$ cat src/rtl/alu_arbiter_if.sv
// alu_arbiter_if: request, response and ALU-drive bundle for alu_arbiter.
//
// Handshake semantics (both request and response channels): a transfer
// happens on a rising clock edge where valid and ready are both high.
// The source holds valid and its payload stable until that edge.
// The sink may drive ready combinationally from valid.
// A valid that has not yet been accepted is never withdrawn.
interface alu_arbiter_if;
    logic        req_valid_0;
    logic        req_valid_1;
    logic        req_ready_0;
    logic        req_ready_1;
    logic [4:0]  req_op_0;
    logic [4:0]  req_op_1;
    logic [31:0] req_x_0;
    logic [31:0] req_y_0;
    logic [31:0] req_x_1;
    logic [31:0] req_y_1;
    logic [4:0]  req_shamt_0;
    logic [4:0]  req_shamt_1;

    logic        rsp_valid_0;
    logic        rsp_valid_1;
    logic        rsp_ready_0;
    logic        rsp_ready_1;
    logic [31:0] rsp_res;
    logic        rsp_v;
    logic        rsp_c_out;
    logic        rsp_zero;
    logic        rsp_err;

    logic [4:0]  alu_opselect;
    logic [31:0] alu_x;
    logic [31:0] alu_y;
    logic [4:0]  alu_shamt;
    logic [31:0] alu_res;
    logic        alu_v;
    logic        alu_c_out;
    logic        alu_zero;

    // Arbiter side
    modport slave (
        input  req_valid_0, req_valid_1, req_op_0, req_op_1,
        input  req_x_0, req_y_0, req_x_1, req_y_1, req_shamt_0, req_shamt_1,
        output req_ready_0, req_ready_1,
        output rsp_valid_0, rsp_valid_1, rsp_res, rsp_v, rsp_c_out, rsp_zero, rsp_err,
        input  rsp_ready_0, rsp_ready_1,
        output alu_opselect, alu_x, alu_y, alu_shamt,
        input  alu_res, alu_v, alu_c_out, alu_zero
    );

    // Requester and ALU side
    modport master (
        output req_valid_0, req_valid_1, req_op_0, req_op_1,
        output req_x_0, req_y_0, req_x_1, req_y_1, req_shamt_0, req_shamt_1,
        input  req_ready_0, req_ready_1,
        input  rsp_valid_0, rsp_valid_1, rsp_res, rsp_v, rsp_c_out, rsp_zero, rsp_err,
        output rsp_ready_0, rsp_ready_1,
        input  alu_opselect, alu_x, alu_y, alu_shamt,
        output alu_res, alu_v, alu_c_out, alu_zero
    );
endinterface

$ cat src/rtl/alu_arbiter.sv
// alu_arbiter: two-port round-robin arbiter/sequencer for the shared ALU.
// One operation in flight at a time: IDLE (arbitrate) -> EXEC (ALU driven)
// -> RESP (hold result until the granted port consumes it).
// Opselect codes above 5'b10010 are never driven to the ALU.
// Instead they return an error response.
// Optional macro ALU_ARB_FIXED_PRIO_EN: port 0 always wins contention.
module alu_arbiter (
    input  logic             clk,
    input  logic             reset_n,
    alu_arbiter_if.slave     bus,
    output logic [1:0]       dbg_state,
    output logic             dbg_last_port
);
    typedef enum logic [1:0] {
        IDLE = 2'd0,
        EXEC = 2'd1,
        RESP = 2'd2
    } state_t;

    localparam logic [4:0] OP_MAX = 5'b10010;

    state_t      state;
    logic        last_port;
    logic        port;
    logic        err_q;

    logic        accept;
    logic        grant_1;
    logic [4:0]  win_op;
    logic [31:0] win_x;
    logic [31:0] win_y;
    logic [4:0]  win_shamt;
    logic        win_illegal;

    assign dbg_state     = state;
    assign dbg_last_port = last_port;

    // Pick the winner in IDLE and raise ready for that port only
    always_comb begin
        grant_1 = 1'b0;
`ifdef ALU_ARB_FIXED_PRIO_EN
        grant_1 = bus.req_valid_1 & ~bus.req_valid_0;
`else
        grant_1 = bus.req_valid_1 & (~bus.req_valid_0 | ~last_port);
`endif
        accept          = (state == IDLE) & (bus.req_valid_0 | bus.req_valid_1);
        bus.req_ready_0 = accept & ~grant_1;
        bus.req_ready_1 = accept & grant_1;
        win_op          = grant_1 ? bus.req_op_1    : bus.req_op_0;
        win_x           = grant_1 ? bus.req_x_1     : bus.req_x_0;
        win_y           = grant_1 ? bus.req_y_1     : bus.req_y_0;
        win_shamt       = grant_1 ? bus.req_shamt_1 : bus.req_shamt_0;
        win_illegal     = (win_op > OP_MAX);
    end

    // Sequencer: latch winner, drive ALU for one cycle, hold response
    always_ff @(posedge clk or negedge reset_n) begin
        if (!reset_n) begin
            state            <= IDLE;
            last_port        <= 1'b1;
            port             <= 1'b0;
            err_q            <= 1'b0;
            bus.alu_opselect <= 5'd0;
            bus.alu_x        <= 32'd0;
            bus.alu_y        <= 32'd0;
            bus.alu_shamt    <= 5'd0;
            bus.rsp_valid_0  <= 1'b0;
            bus.rsp_valid_1  <= 1'b0;
            bus.rsp_res      <= 32'd0;
            bus.rsp_v        <= 1'b0;
            bus.rsp_c_out    <= 1'b0;
            bus.rsp_zero     <= 1'b1;
            bus.rsp_err      <= 1'b0;
        end else begin
            case (state)
                IDLE: begin
                    if (accept) begin
                        port      <= grant_1;
                        last_port <= grant_1;
                        err_q     <= win_illegal;
                        // Illegal ops keep the ALU inputs quiet
                        bus.alu_opselect <= win_illegal ? 5'd0  : win_op;
                        bus.alu_x        <= win_illegal ? 32'd0 : win_x;
                        bus.alu_y        <= win_illegal ? 32'd0 : win_y;
                        bus.alu_shamt    <= win_illegal ? 5'd0  : win_shamt;
                        state            <= EXEC;
                    end
                end
                EXEC: begin
                    if (err_q) begin
                        bus.rsp_res   <= 32'd0;
                        bus.rsp_v     <= 1'b0;
                        bus.rsp_c_out <= 1'b0;
                        bus.rsp_zero  <= 1'b1;
                        bus.rsp_err   <= 1'b1;
                    end else begin
                        bus.rsp_res   <= bus.alu_res;
                        bus.rsp_v     <= bus.alu_v;
                        bus.rsp_c_out <= bus.alu_c_out;
                        bus.rsp_zero  <= bus.alu_zero;
                        bus.rsp_err   <= 1'b0;
                    end
                    bus.rsp_valid_0  <= ~port;
                    bus.rsp_valid_1  <= port;
                    bus.alu_opselect <= 5'd0;
                    bus.alu_x        <= 32'd0;
                    bus.alu_y        <= 32'd0;
                    bus.alu_shamt    <= 5'd0;
                    state            <= RESP;
                end
                RESP: begin
                    // Only the granted port's ready completes the response
                    if (port ? bus.rsp_ready_1 : bus.rsp_ready_0) begin
                        bus.rsp_valid_0 <= 1'b0;
                        bus.rsp_valid_1 <= 1'b0;
                        state           <= IDLE;
                    end
                end
                default: state <= IDLE;
            endcase
        end
    end
endmodule

$ cat src/flat_wrapper.sv
// flat-port wrapper written by rule: the top's interface ports become plain ports
module alu_arbiter_flat 
  (clk, reset_n, dbg_state, dbg_last_port, bus_req_valid_0, bus_req_valid_1, bus_req_op_0, bus_req_op_1, bus_req_x_0, bus_req_y_0, bus_req_x_1, bus_req_y_1, bus_req_shamt_0, bus_req_shamt_1, bus_req_ready_0, bus_req_ready_1, bus_rsp_valid_0, bus_rsp_valid_1, bus_rsp_res, bus_rsp_v, bus_rsp_c_out, bus_rsp_zero, bus_rsp_err, bus_rsp_ready_0, bus_rsp_ready_1, bus_alu_opselect, bus_alu_x, bus_alu_y, bus_alu_shamt, bus_alu_res, bus_alu_v, bus_alu_c_out, bus_alu_zero);
  alu_arbiter_if bus_i ();
  input  logic clk;
  input  logic reset_n;
  output logic [1:0] dbg_state;
  output logic dbg_last_port;
  input wire logic [$bits(bus_i.req_valid_0)-1:0] bus_req_valid_0;
  input wire logic [$bits(bus_i.req_valid_1)-1:0] bus_req_valid_1;
  input wire logic [$bits(bus_i.req_op_0)-1:0] bus_req_op_0;
  input wire logic [$bits(bus_i.req_op_1)-1:0] bus_req_op_1;
  input wire logic [$bits(bus_i.req_x_0)-1:0] bus_req_x_0;
  input wire logic [$bits(bus_i.req_y_0)-1:0] bus_req_y_0;
  input wire logic [$bits(bus_i.req_x_1)-1:0] bus_req_x_1;
  input wire logic [$bits(bus_i.req_y_1)-1:0] bus_req_y_1;
  input wire logic [$bits(bus_i.req_shamt_0)-1:0] bus_req_shamt_0;
  input wire logic [$bits(bus_i.req_shamt_1)-1:0] bus_req_shamt_1;
  output wire logic [$bits(bus_i.req_ready_0)-1:0] bus_req_ready_0;
  output wire logic [$bits(bus_i.req_ready_1)-1:0] bus_req_ready_1;
  output wire logic [$bits(bus_i.rsp_valid_0)-1:0] bus_rsp_valid_0;
  output wire logic [$bits(bus_i.rsp_valid_1)-1:0] bus_rsp_valid_1;
  output wire logic [$bits(bus_i.rsp_res)-1:0] bus_rsp_res;
  output wire logic [$bits(bus_i.rsp_v)-1:0] bus_rsp_v;
  output wire logic [$bits(bus_i.rsp_c_out)-1:0] bus_rsp_c_out;
  output wire logic [$bits(bus_i.rsp_zero)-1:0] bus_rsp_zero;
  output wire logic [$bits(bus_i.rsp_err)-1:0] bus_rsp_err;
  input wire logic [$bits(bus_i.rsp_ready_0)-1:0] bus_rsp_ready_0;
  input wire logic [$bits(bus_i.rsp_ready_1)-1:0] bus_rsp_ready_1;
  output wire logic [$bits(bus_i.alu_opselect)-1:0] bus_alu_opselect;
  output wire logic [$bits(bus_i.alu_x)-1:0] bus_alu_x;
  output wire logic [$bits(bus_i.alu_y)-1:0] bus_alu_y;
  output wire logic [$bits(bus_i.alu_shamt)-1:0] bus_alu_shamt;
  input wire logic [$bits(bus_i.alu_res)-1:0] bus_alu_res;
  input wire logic [$bits(bus_i.alu_v)-1:0] bus_alu_v;
  input wire logic [$bits(bus_i.alu_c_out)-1:0] bus_alu_c_out;
  input wire logic [$bits(bus_i.alu_zero)-1:0] bus_alu_zero;
  assign bus_i.req_valid_0 = bus_req_valid_0;
  assign bus_i.req_valid_1 = bus_req_valid_1;
  assign bus_i.req_op_0 = bus_req_op_0;
  assign bus_i.req_op_1 = bus_req_op_1;
  assign bus_i.req_x_0 = bus_req_x_0;
  assign bus_i.req_y_0 = bus_req_y_0;
  assign bus_i.req_x_1 = bus_req_x_1;
  assign bus_i.req_y_1 = bus_req_y_1;
  assign bus_i.req_shamt_0 = bus_req_shamt_0;
  assign bus_i.req_shamt_1 = bus_req_shamt_1;
  assign bus_req_ready_0 = bus_i.req_ready_0;
  assign bus_req_ready_1 = bus_i.req_ready_1;
  assign bus_rsp_valid_0 = bus_i.rsp_valid_0;
  assign bus_rsp_valid_1 = bus_i.rsp_valid_1;
  assign bus_rsp_res = bus_i.rsp_res;
  assign bus_rsp_v = bus_i.rsp_v;
  assign bus_rsp_c_out = bus_i.rsp_c_out;
  assign bus_rsp_zero = bus_i.rsp_zero;
  assign bus_rsp_err = bus_i.rsp_err;
  assign bus_i.rsp_ready_0 = bus_rsp_ready_0;
  assign bus_i.rsp_ready_1 = bus_rsp_ready_1;
  assign bus_alu_opselect = bus_i.alu_opselect;
  assign bus_alu_x = bus_i.alu_x;
  assign bus_alu_y = bus_i.alu_y;
  assign bus_alu_shamt = bus_i.alu_shamt;
  assign bus_i.alu_res = bus_alu_res;
  assign bus_i.alu_v = bus_alu_v;
  assign bus_i.alu_c_out = bus_alu_c_out;
  assign bus_i.alu_zero = bus_alu_zero;
  alu_arbiter u_core (.clk(clk), .reset_n(reset_n), .bus(bus_i), .dbg_state(dbg_state), .dbg_last_port(dbg_last_port));
endmodule
$ cat config.mk
export PLATFORM = asap7
export DESIGN_NAME = alu_arbiter_flat
export DESIGN_NICKNAME = d
export VERILOG_FILES = /design/src/rtl/alu_arbiter_if.sv /design/src/rtl/alu_arbiter.sv /design/src/flat_wrapper.sv
export SDC_FILE = /design/constraint.sdc
export NUM_CORES = 1
export LEC_CHECK = 0
export BUFFER_PORTS_ARGS = -buffer_cell BUFx2_ASAP7_75t_R
export CAP_MARGIN = 40
export CORE_MARGIN = 1
export CORE_UTILIZATION = 35
export CORNER = TC
export CTS_CLUSTER_DIAMETER = 25
export CTS_CLUSTER_SIZE = 30
export DETAILED_ROUTE_END_ITERATION = 10
export PLACE_DENSITY = 0.64
export SLEW_MARGIN = 30
export SYNTH_ARGS = -nofsm -noshare
export SYNTH_HDL_FRONTEND = slang
export SYNTH_SLANG_ARGS = --single-unit
$ cat constraint.sdc
# times in ps, capacitances in fF
create_clock -name clk -period 240 [get_ports clk]
set_input_delay 48 -clock clk [delete_from_list [all_inputs] [get_ports clk]]
set_output_delay 48 -clock clk [all_outputs]
set_load 10 [all_outputs]
Yosys cells after proc, flatten, opt, wreduce, memory -nomap -nowiden
Cells that the tools add are included.
{"block": "totals", "ff_bits": 117, "out_inout_bits": 117, "word_cells": 65}
{"block": "op_classes", "order_cmp": 1, "n_mux": 28, "reduce_logical": 7, "bitwise_logic": 10, "n_eq_ne": 4}
{"op": "two-way mux 32 bit", "count": 7}
{"op": "one-hot mux 32 bit (2 select lines)", "count": 2}
{"op": "two-way mux 5 bit", "count": 6}
{"op": "one-hot mux 5 bit (2 select lines)", "count": 2}
{"op": "AND reduction 2 bit", "count": 4}
{"op": "two-way mux 1 bit", "count": 6}
{"op": "one-hot mux 2 bit (3 select lines)", "count": 1}
{"op": "greater-than comparator 5 bit (second input constant)", "count": 1}
{"op": "bitwise AND 1 bit", "count": 4}
{"op": "two-way mux 2 bit", "count": 2}
{"op": "inequality test 2 x 1 -> 1 bit (second input constant)", "count": 2}
{"op": "inverter 1 bit", "count": 4}
{"op": "one-hot mux 1 bit (2 select lines)", "count": 2}
{"op": "nonzero test 2 bit", "count": 2}
{"op": "equality test 2 x 1 -> 1 bit (second input constant)", "count": 1}
{"op": "equality test 2 bit (second input constant)", "count": 1}
{"op": "zero test 2 bit", "count": 1}
{"op": "bitwise OR 1 bit", "count": 2}

Logic depth before layout (Yosys ltp)
Gate-level depths: netlist (run 1).
{"block": "logic_depth", "depth_word": 8, "ltp_mapped": 7}

Worst setup path after synthesis (run 1)
OpenSTA, ideal clock, no wires.
{"block": "synth_path", "kind": "register to output", "from": "register u_core.last_port (netlist: u_core.dbg_last_port)", "to": "output bus_req_ready_0", "path_stages_with_launch": 5, "n_path_buf": 2, "path_slack_ps": -21.7, "t_arrival_ps": 213.7, "cell_sequence": "DFFASRHQNx1 -> OAI21x1 -> BUFx2 -> BUFx2 -> AND2x2"}
{"block": "synth_via", "elab_chain_len": 5}
{"item": "from (decl)", "line": "alu_arbiter.sv:23", "rtl": "logic last_port;"}
{"item": "from (signal assigned)", "line": "alu_arbiter.sv:79", "rtl": "last_port <= grant_1;"}
{"item": "inverter 1 bit", "line": "alu_arbiter.sv:44", "rtl": "grant_1 = bus.req_valid_1 & (~bus.req_valid_0 | ~last_port);"}
{"item": "bitwise OR 1 bit", "line": "alu_arbiter.sv:44"}
{"item": "bitwise AND 1 bit", "line": "alu_arbiter.sv:44"}
{"item": "inverter 1 bit", "line": "alu_arbiter.sv:47", "rtl": "bus.req_ready_0 = accept & ~grant_1;"}
{"item": "bitwise AND 1 bit", "line": "alu_arbiter.sv:47"}
{"item": "to (decl)", "line": "flat_wrapper.sv:19", "rtl": "output wire logic [$bits(bus_i.req_ready_0)-1:0] bus_req_ready_0;"}
No other way between the ends.

Worst setup path in the final report (run 1)
Ends and elaborated chain as after synthesis.

==> run metrics, run 1 <==
outcome=finished, violations left; failing checks=setup timing; CP Class=register to primary output; layout cell share with drive strength beyond 1=58.9%; Worst Path Buf+Inv=3; YS warnings=1; full die area=315 sq um; critical path startpoint category=register; antenna cells=0; post-DP HPWL=1790 um; RSZ-0062 raised after global routing=yes; CTS sink count=117; worst-skew pair later-pin latency=83 ps; syn_area_per_cell=0.143 sq um; CTS Buffer Depth=2; Placed Cells=1130; VDD IR-drop max=12500 uV; Num CTS Buffers=17; Mapped Area=86.8 sq um; CP max-delay cell=DFFASRHQNx1; WL per Instance=2.08 um; I/O Buffers=305; power per standard cell area=30200 mW/mm^2; area leader, netlist=DFFASRHQNx1; routability cong.=0.558; Worst-path clk slew=15 ps; Die Width=17.8 um; via-per-instance ratio=6.23; via count=7930; FMAX=3270 MHz; Crit path max-delay family=flip-flops; Setup Slack @ Placement=-23.4 ps; Tcrit/Tclk final=127%; Layout Area Growth over Synthesis=69.6%; P_leak=0.137 uW; endpoints failing hold=0; Initial Utilization=35.3%; clock period minus final worst setup slack=306 ps; clock root cell=BUFx4; core area=246 sq um; Final WS setup=-65.6 ps; Final Max Slew Viols=0; Initial DRT Pass Iterations=4; synthesized flop and latch total=117; vias in the first global route=7112; path type of the worst min-delay path=input port to register; Critical Path End Type=primary output; max-cap violations=0; Least-Margin Pin Slew=116 ps; Synth cell types=24; Worst Path Arrival=258 ps; Final ANT Viol Nets=0; Req. time, crit path=192 ps; All-Layer GR Usage=9.45%; final number of setup-violating endpoints=116; number of nets in the layout=1333; TritonCTS clock tree=done; DRT iter0 DRCs=161; Boundary Pins=306; Post-Synthesis Cells=609; Post-Route WL=2650 um; Critical Path Fanout Max=3; Final Skew=6.12 ps; Setup TNS=-3806 ps; top cells by area, synth=DFFASRHQNx1 (51%), AO21x1 (11%), AO22x2 (10%); largest net degree at the start of global routing=48; non-filler cells, final=1273; PnR Total Power=4440 uW; die height=17.8 um; Slew Limit Headroom=63.9%; # DRC=0; first-pass GRT wire length=3790 um; H-tree depth=4; post-synth top area share=51.1%; GRT overflow=0; register area share after synthesis=51.1%; Slowest Stage Delay on Critical Path=68 ps; sequence of cells on the critical path=BUFx3 -> OAI21x1 -> BUFx6f -> AND2x4 -> BUFx12f; Final Util=59.8%; # rows=58
==> path summary, 6_finish.rpt <==
kind                                                        start                                endpoint  slack, ps  cells after the start
max reg2reg                      u_core.dbg_last_port$_DFFE_PN1P_        u_core.bus.alu_y[26]$_DFFE_PN0P_        -49                      8
max                              u_core.dbg_last_port$_DFFE_PN1P_                         bus_req_ready_0        -66                      5
min in group asynchronous                                 reset_n         u_core.bus.rsp_zero$_DFFE_PN1P_         14                      4
max in group asynchronous                                 reset_n        u_core.bus.alu_x[31]$_DFFE_PN0P_        138                      5
min reg2reg                u_core.bus.alu_opselect[0]$_DFFE_PN0P_  u_core.bus.alu_opselect[0]$_DFFE_PN0P_         71                      2
min                                               bus_req_x_0[30]        u_core.bus.alu_x[30]$_DFFE_PN0P_          3                      3
==> cells in the mapped netlist (all sizes together) <==
library cell and count:
AND2 76, AO21 114, NAND3 1, AND3 37, OR2 2, AO32 1, DFFASRHQN 117, OA21 7
NAND2 1, INV 122, OAI21 2, AOI21 2, OA211 2, BUF 45, AO221 2, AO22 73
OR3 2, AOI211 2, TIEHI 1
==> stage by stage <==
| stage | hold slack [ps] | area, sq um |
|---|---|---|
| 3_3_place_gp | 62.0 | 118 |
| 4_1_cts | 0.120 | 134 |
| 5_1_grt | -0.388 | 147 |
| 2_1_floorplan | 21.3 | 92.1 |
| 6_report | 3.35 | 147 |
| 3_5_place_dp | 62.7 | 118 |
==> tightest hold or removal path: stages <==
cell and delay [ps]:
BUFx2 15, AO21x1 19, AO22x2 19
==> timing repair <==
action / CTS / global route
setup buffers: 14 / 11
endpoints found under the hold margin: 63 / 31
hold buffers: 43 / 31
gates resized for setup: 210 / 293
pin swaps: 32 / 18
setup endpoints to repair: 182 / 227
gates cloned: 7 / 10
==> cell families after synthesis <==
kind of cell,after synthesis,synth area share [%]
flops,117,51.1
buf+inv,167,10.6
compound gates,205,26.0
simple gates,119,12.2
other cells,1,0.0504
==> registers in the layout, indices dropped and copies added (netlist names) <==
register / cells
u_core.bus.alu_opselect: 5
u_core.bus.alu_shamt: 5
u_core.bus.alu_x: 32
u_core.bus.alu_y: 32
u_core.bus.rsp_c_out: 1
u_core.bus.rsp_err: 1
u_core.bus.rsp_res: 32
u_core.bus.rsp_v: 1
u_core.bus.rsp_valid_0: 1
u_core.bus.rsp_valid_1: 1
u_core.bus.rsp_zero: 1
u_core.dbg_last_port: 1
u_core.dbg_state: 2
u_core.err_q: 1
u_core.port: 1
==> layer usage <==
| metal | vias up | track usage [%] | wire length, um |
|---|---|---|---|
| M3 | 650 | 16.8 | 1210 |
| M4 | 163 | 5.83 | 363 |
| M5 | 0 | 3.30 | 132 |
| M2 | 4167 | 21.1 | 941 |
| M6 | 0 | 0 | 0 |
| M1 | 2950 | - | - |
| M7 | - | 0 | 0 |
==> power by group <==
group	total [uW]	switching, uW	internal, uW
logic	2890	1610	1280
registers	913	92.2	821
clock network	640	257	383
==> layout make-up <==
type                    instances  area [sq um]
fillers                      1192          98.8
repair buffers                445          47.9
clock inverters                 9         0.802
inverters                     122          6.09
well taps                     116          3.38
flip-flops and latches        117          44.4
clock buffers                  23          4.30
multi-input cells             324          35.3
tie cells                     117          5.12
==> layout by cell type (no fill, tap or decap), drive strengths merged <==
| cell | count |
|---|---|
| NAND2 | 1 |
| NAND3 | 1 |
| AO32 | 1 |
| OR2 | 2 |
| OR3 | 2 |
| DFFASRHQN | 117 |
| BUF | 468 |
| AO221 | 2 |
| OA21 | 7 |
| TIEHI | 117 |
| OA211 | 2 |
| AO22 | 73 |
| AOI21 | 2 |
| AO21 | 114 |
| AND3 | 37 |
| AOI211 | 2 |
| OAI21 | 2 |
| INV | 131 |
| AND2 | 76 |
(Power assumes the default switching activity.)
==> run 2, diff against run 1 <==
CORE_UTILIZATION = 40   (was 35)
GPL_TIMING_DRIVEN = 0   (was default)
PLACE_DENSITY = 0.71   (was 0.64)
SKIP_LAST_GASP = 1   (was default)
==> run 2 against run 1 <==
Effect of this change: the run still ends with setup timing unresolved; non-clock buffer count rose by 30; largest cell class unchanged; register-to-register slack got worse by 22 ps; first-iteration DRC count fell by 19%; largest power group unchanged; die area fell by 11%; design area fell by 0.93%; worst setup slack got worse by 18 ps; critical path depth did not move; combinational power fell by 3%; clock skew rose by 3.2 ps.
==> run metrics, run 2 (synthesis gave the netlist of run 1 again) <==
commonest cells after routing, fill and taps aside=BUFx2 (297), BUFx6f (129), DFFASRHQNx1 (117), TIEHIx1 (117), AO21x1 (114); M3 track demand over resource=19.3%; max-cap violations=0; Critical Path End Type=primary output; Post-Route WL=2570 um; design area=146 sq um; clock root cell=BUFx4; post-DP HPWL=1820 um; GRT overflow=0; DRT iter0 DRCs=130; GRT Max-Usage Layer=M2; worst-skew pair later-pin latency=87 ps; H-tree depth=4; CP Class=register to primary output; endpoints failing hold=0; power per standard cell area=30000 mW/mm^2; Fill cells=1052; Sw Ratio=45.0%; PnR Total Power=4370 uW; I/O Buffers=305; Num CTS Buffers=17; TritonCTS clock tree=done; VDD IR-drop max=10100 uV; # DRC=0; placed inst area=118 sq um; outcome=finished, violations left; RSZ-0062 raised after global routing=yes; routability cong.=0.555; CTS sink count=117; core area=214 sq um; All-Layer GR Usage=10.7%; Req. time, crit path=192 ps; Final Util=68.1%; WL per Instance=1.99 um; critical path startpoint category=register; # rows=54; Final Max Slew Viols=0; failing checks=setup timing; via count=7954; layout cell share with drive strength beyond 1=61.3%; Int Pwr=2400 uW; share of power burned in the clock network=14.6%; Final Skew=9.31 ps; clock period minus final worst setup slack=324 ps; vias in the first global route=7362; switching power=1970 uW; commonest non-fill, non-tap cell in the layout=BUFx2; via-per-instance ratio=6.14; Worst-path clk slew=16 ps; Least-Margin Pin Slew=161 ps; Worst Path Arrival=276 ps; Reg area=44.4 sq um; Setup Slack @ Placement=-68.4 ps; Final WS setup=-83.6 ps; antenna cells=0; P_leak=0.134 uW; Die Width=16.7 um; CTS Buffer Depth=2; Final ANT Viol Nets=0; full die area=280 sq um; largest registers=u_core.bus.alu_x: 32 flops, u_core.bus.alu_y: 32 flops, u_core.bus.rsp_res: 32 flops; number of nets in the layout=1363; path type of the worst min-delay path=input port to register; Flop pwr share=21.0%; Boundary Pins=306; Initial DRT Pass Iterations=3; Layout Area Growth over Synthesis=68.0%; Critical Path Fanout Max=2; largest net degree at the start of global routing=50; WHS=3.39 ps; first-pass GRT wire length=3810 um; footprint of the multi-input gates=33.6 sq um; die height=16.7 um; Logic pwr share=64.4%; Slew Limit Headroom=49.6%; M2 global-route usage=23.6%; final number of setup-violating endpoints=80; GR Layer Usage M4=5.67%; Initial Utilization=40.5%; Tcrit/Tclk final=135%; FMAX=3090 MHz
## run 2: cell count changes in the layout (fill, tap and decap cells not counted), sizes merged
cell / delta
BUF: +27
INV: +2
CKINVDC: +1
## run 2: worst paths after layout
path                                                     from                                   to  cells past startpoint  slack [ps]
min in group asynchronous                             reset_n   u_core.bus.rsp_res[20]$_DFFE_PN0P_                      4           8
min                                        bus_req_shamt_0[2]  u_core.bus.alu_shamt[2]$_DFFE_PN0P_                      3           3
min reg2reg                u_core.bus.rsp_res[24]$_DFFE_PN0P_   u_core.bus.rsp_res[24]$_DFFE_PN0P_                      2          72
max                          u_core.dbg_last_port$_DFFE_PN1P_                      bus_req_ready_1                      5         -84
max reg2reg                  u_core.dbg_last_port$_DFFE_PN1P_     u_core.bus.alu_y[31]$_DFFE_PN0P_                      9         -71
max in group asynchronous                             reset_n   u_core.bus.rsp_res[29]$_DFFE_PN0P_                      4         151
## run 2: area by class of cell
class                      count  area share (%)
multi-input combinational    324            23.0
tie                          117            3.51
clock inverter                12           0.920
tap                          108            2.16
inverter                     122            4.31
buffer                        44            3.72
timing repair buffer         431            29.2
sequential                   117            30.4
clock buffer                  20            2.71
## run 2: per-layer routing
| metal | routed length, um | part of all wire, % |
|---|---|---|
| M7 | 0 | 0 |
| M6 | 0 | 0 |
| M5 | 152 | 5.9 |
| M4 | 354 | 14 |
| M3 | 1180 | 46 |
| M2 | 886 | 34 |
## run 2: repair_timing
item | in CTS | in global routing
pin swaps | 71 | 2
hold endpoints to repair | 73 | 40
hold buffers | 41 | 40
setup endpoints to repair | 187 | 201
setup buffers | 13 | 24
gates resized for setup | 205 | 279
gates cloned | 10 | 0
## run 2: critical path, stage by stage (launching register included)
cell         delay (ps)
DFFASRHQNx1          66
BUFx3                26
OA21x2               26
BUFx6f               18
AND3x4               29
BUFx12f              20
## run 2: power groups by stage
stage | clock network, uW | registers (uW) | logic [uW]
after global routing | 668 | 926 | 2890
after floorplan | 0 | 895 | 1690
after CTS | 646 | 893 | 2470
after global placement | 0 | 902 | 2140
final | 640 | 917 | 2810
after detailed placement | 0 | 903 | 2150
## run 2: through the flow
stage,TNS [ps],cells
finish,-5146,1295
global route,-5754,1295
CTS,-5163,1235
detailed placement,-1707,1140
global placement,-3482,1138
floorplan,-8.21,725
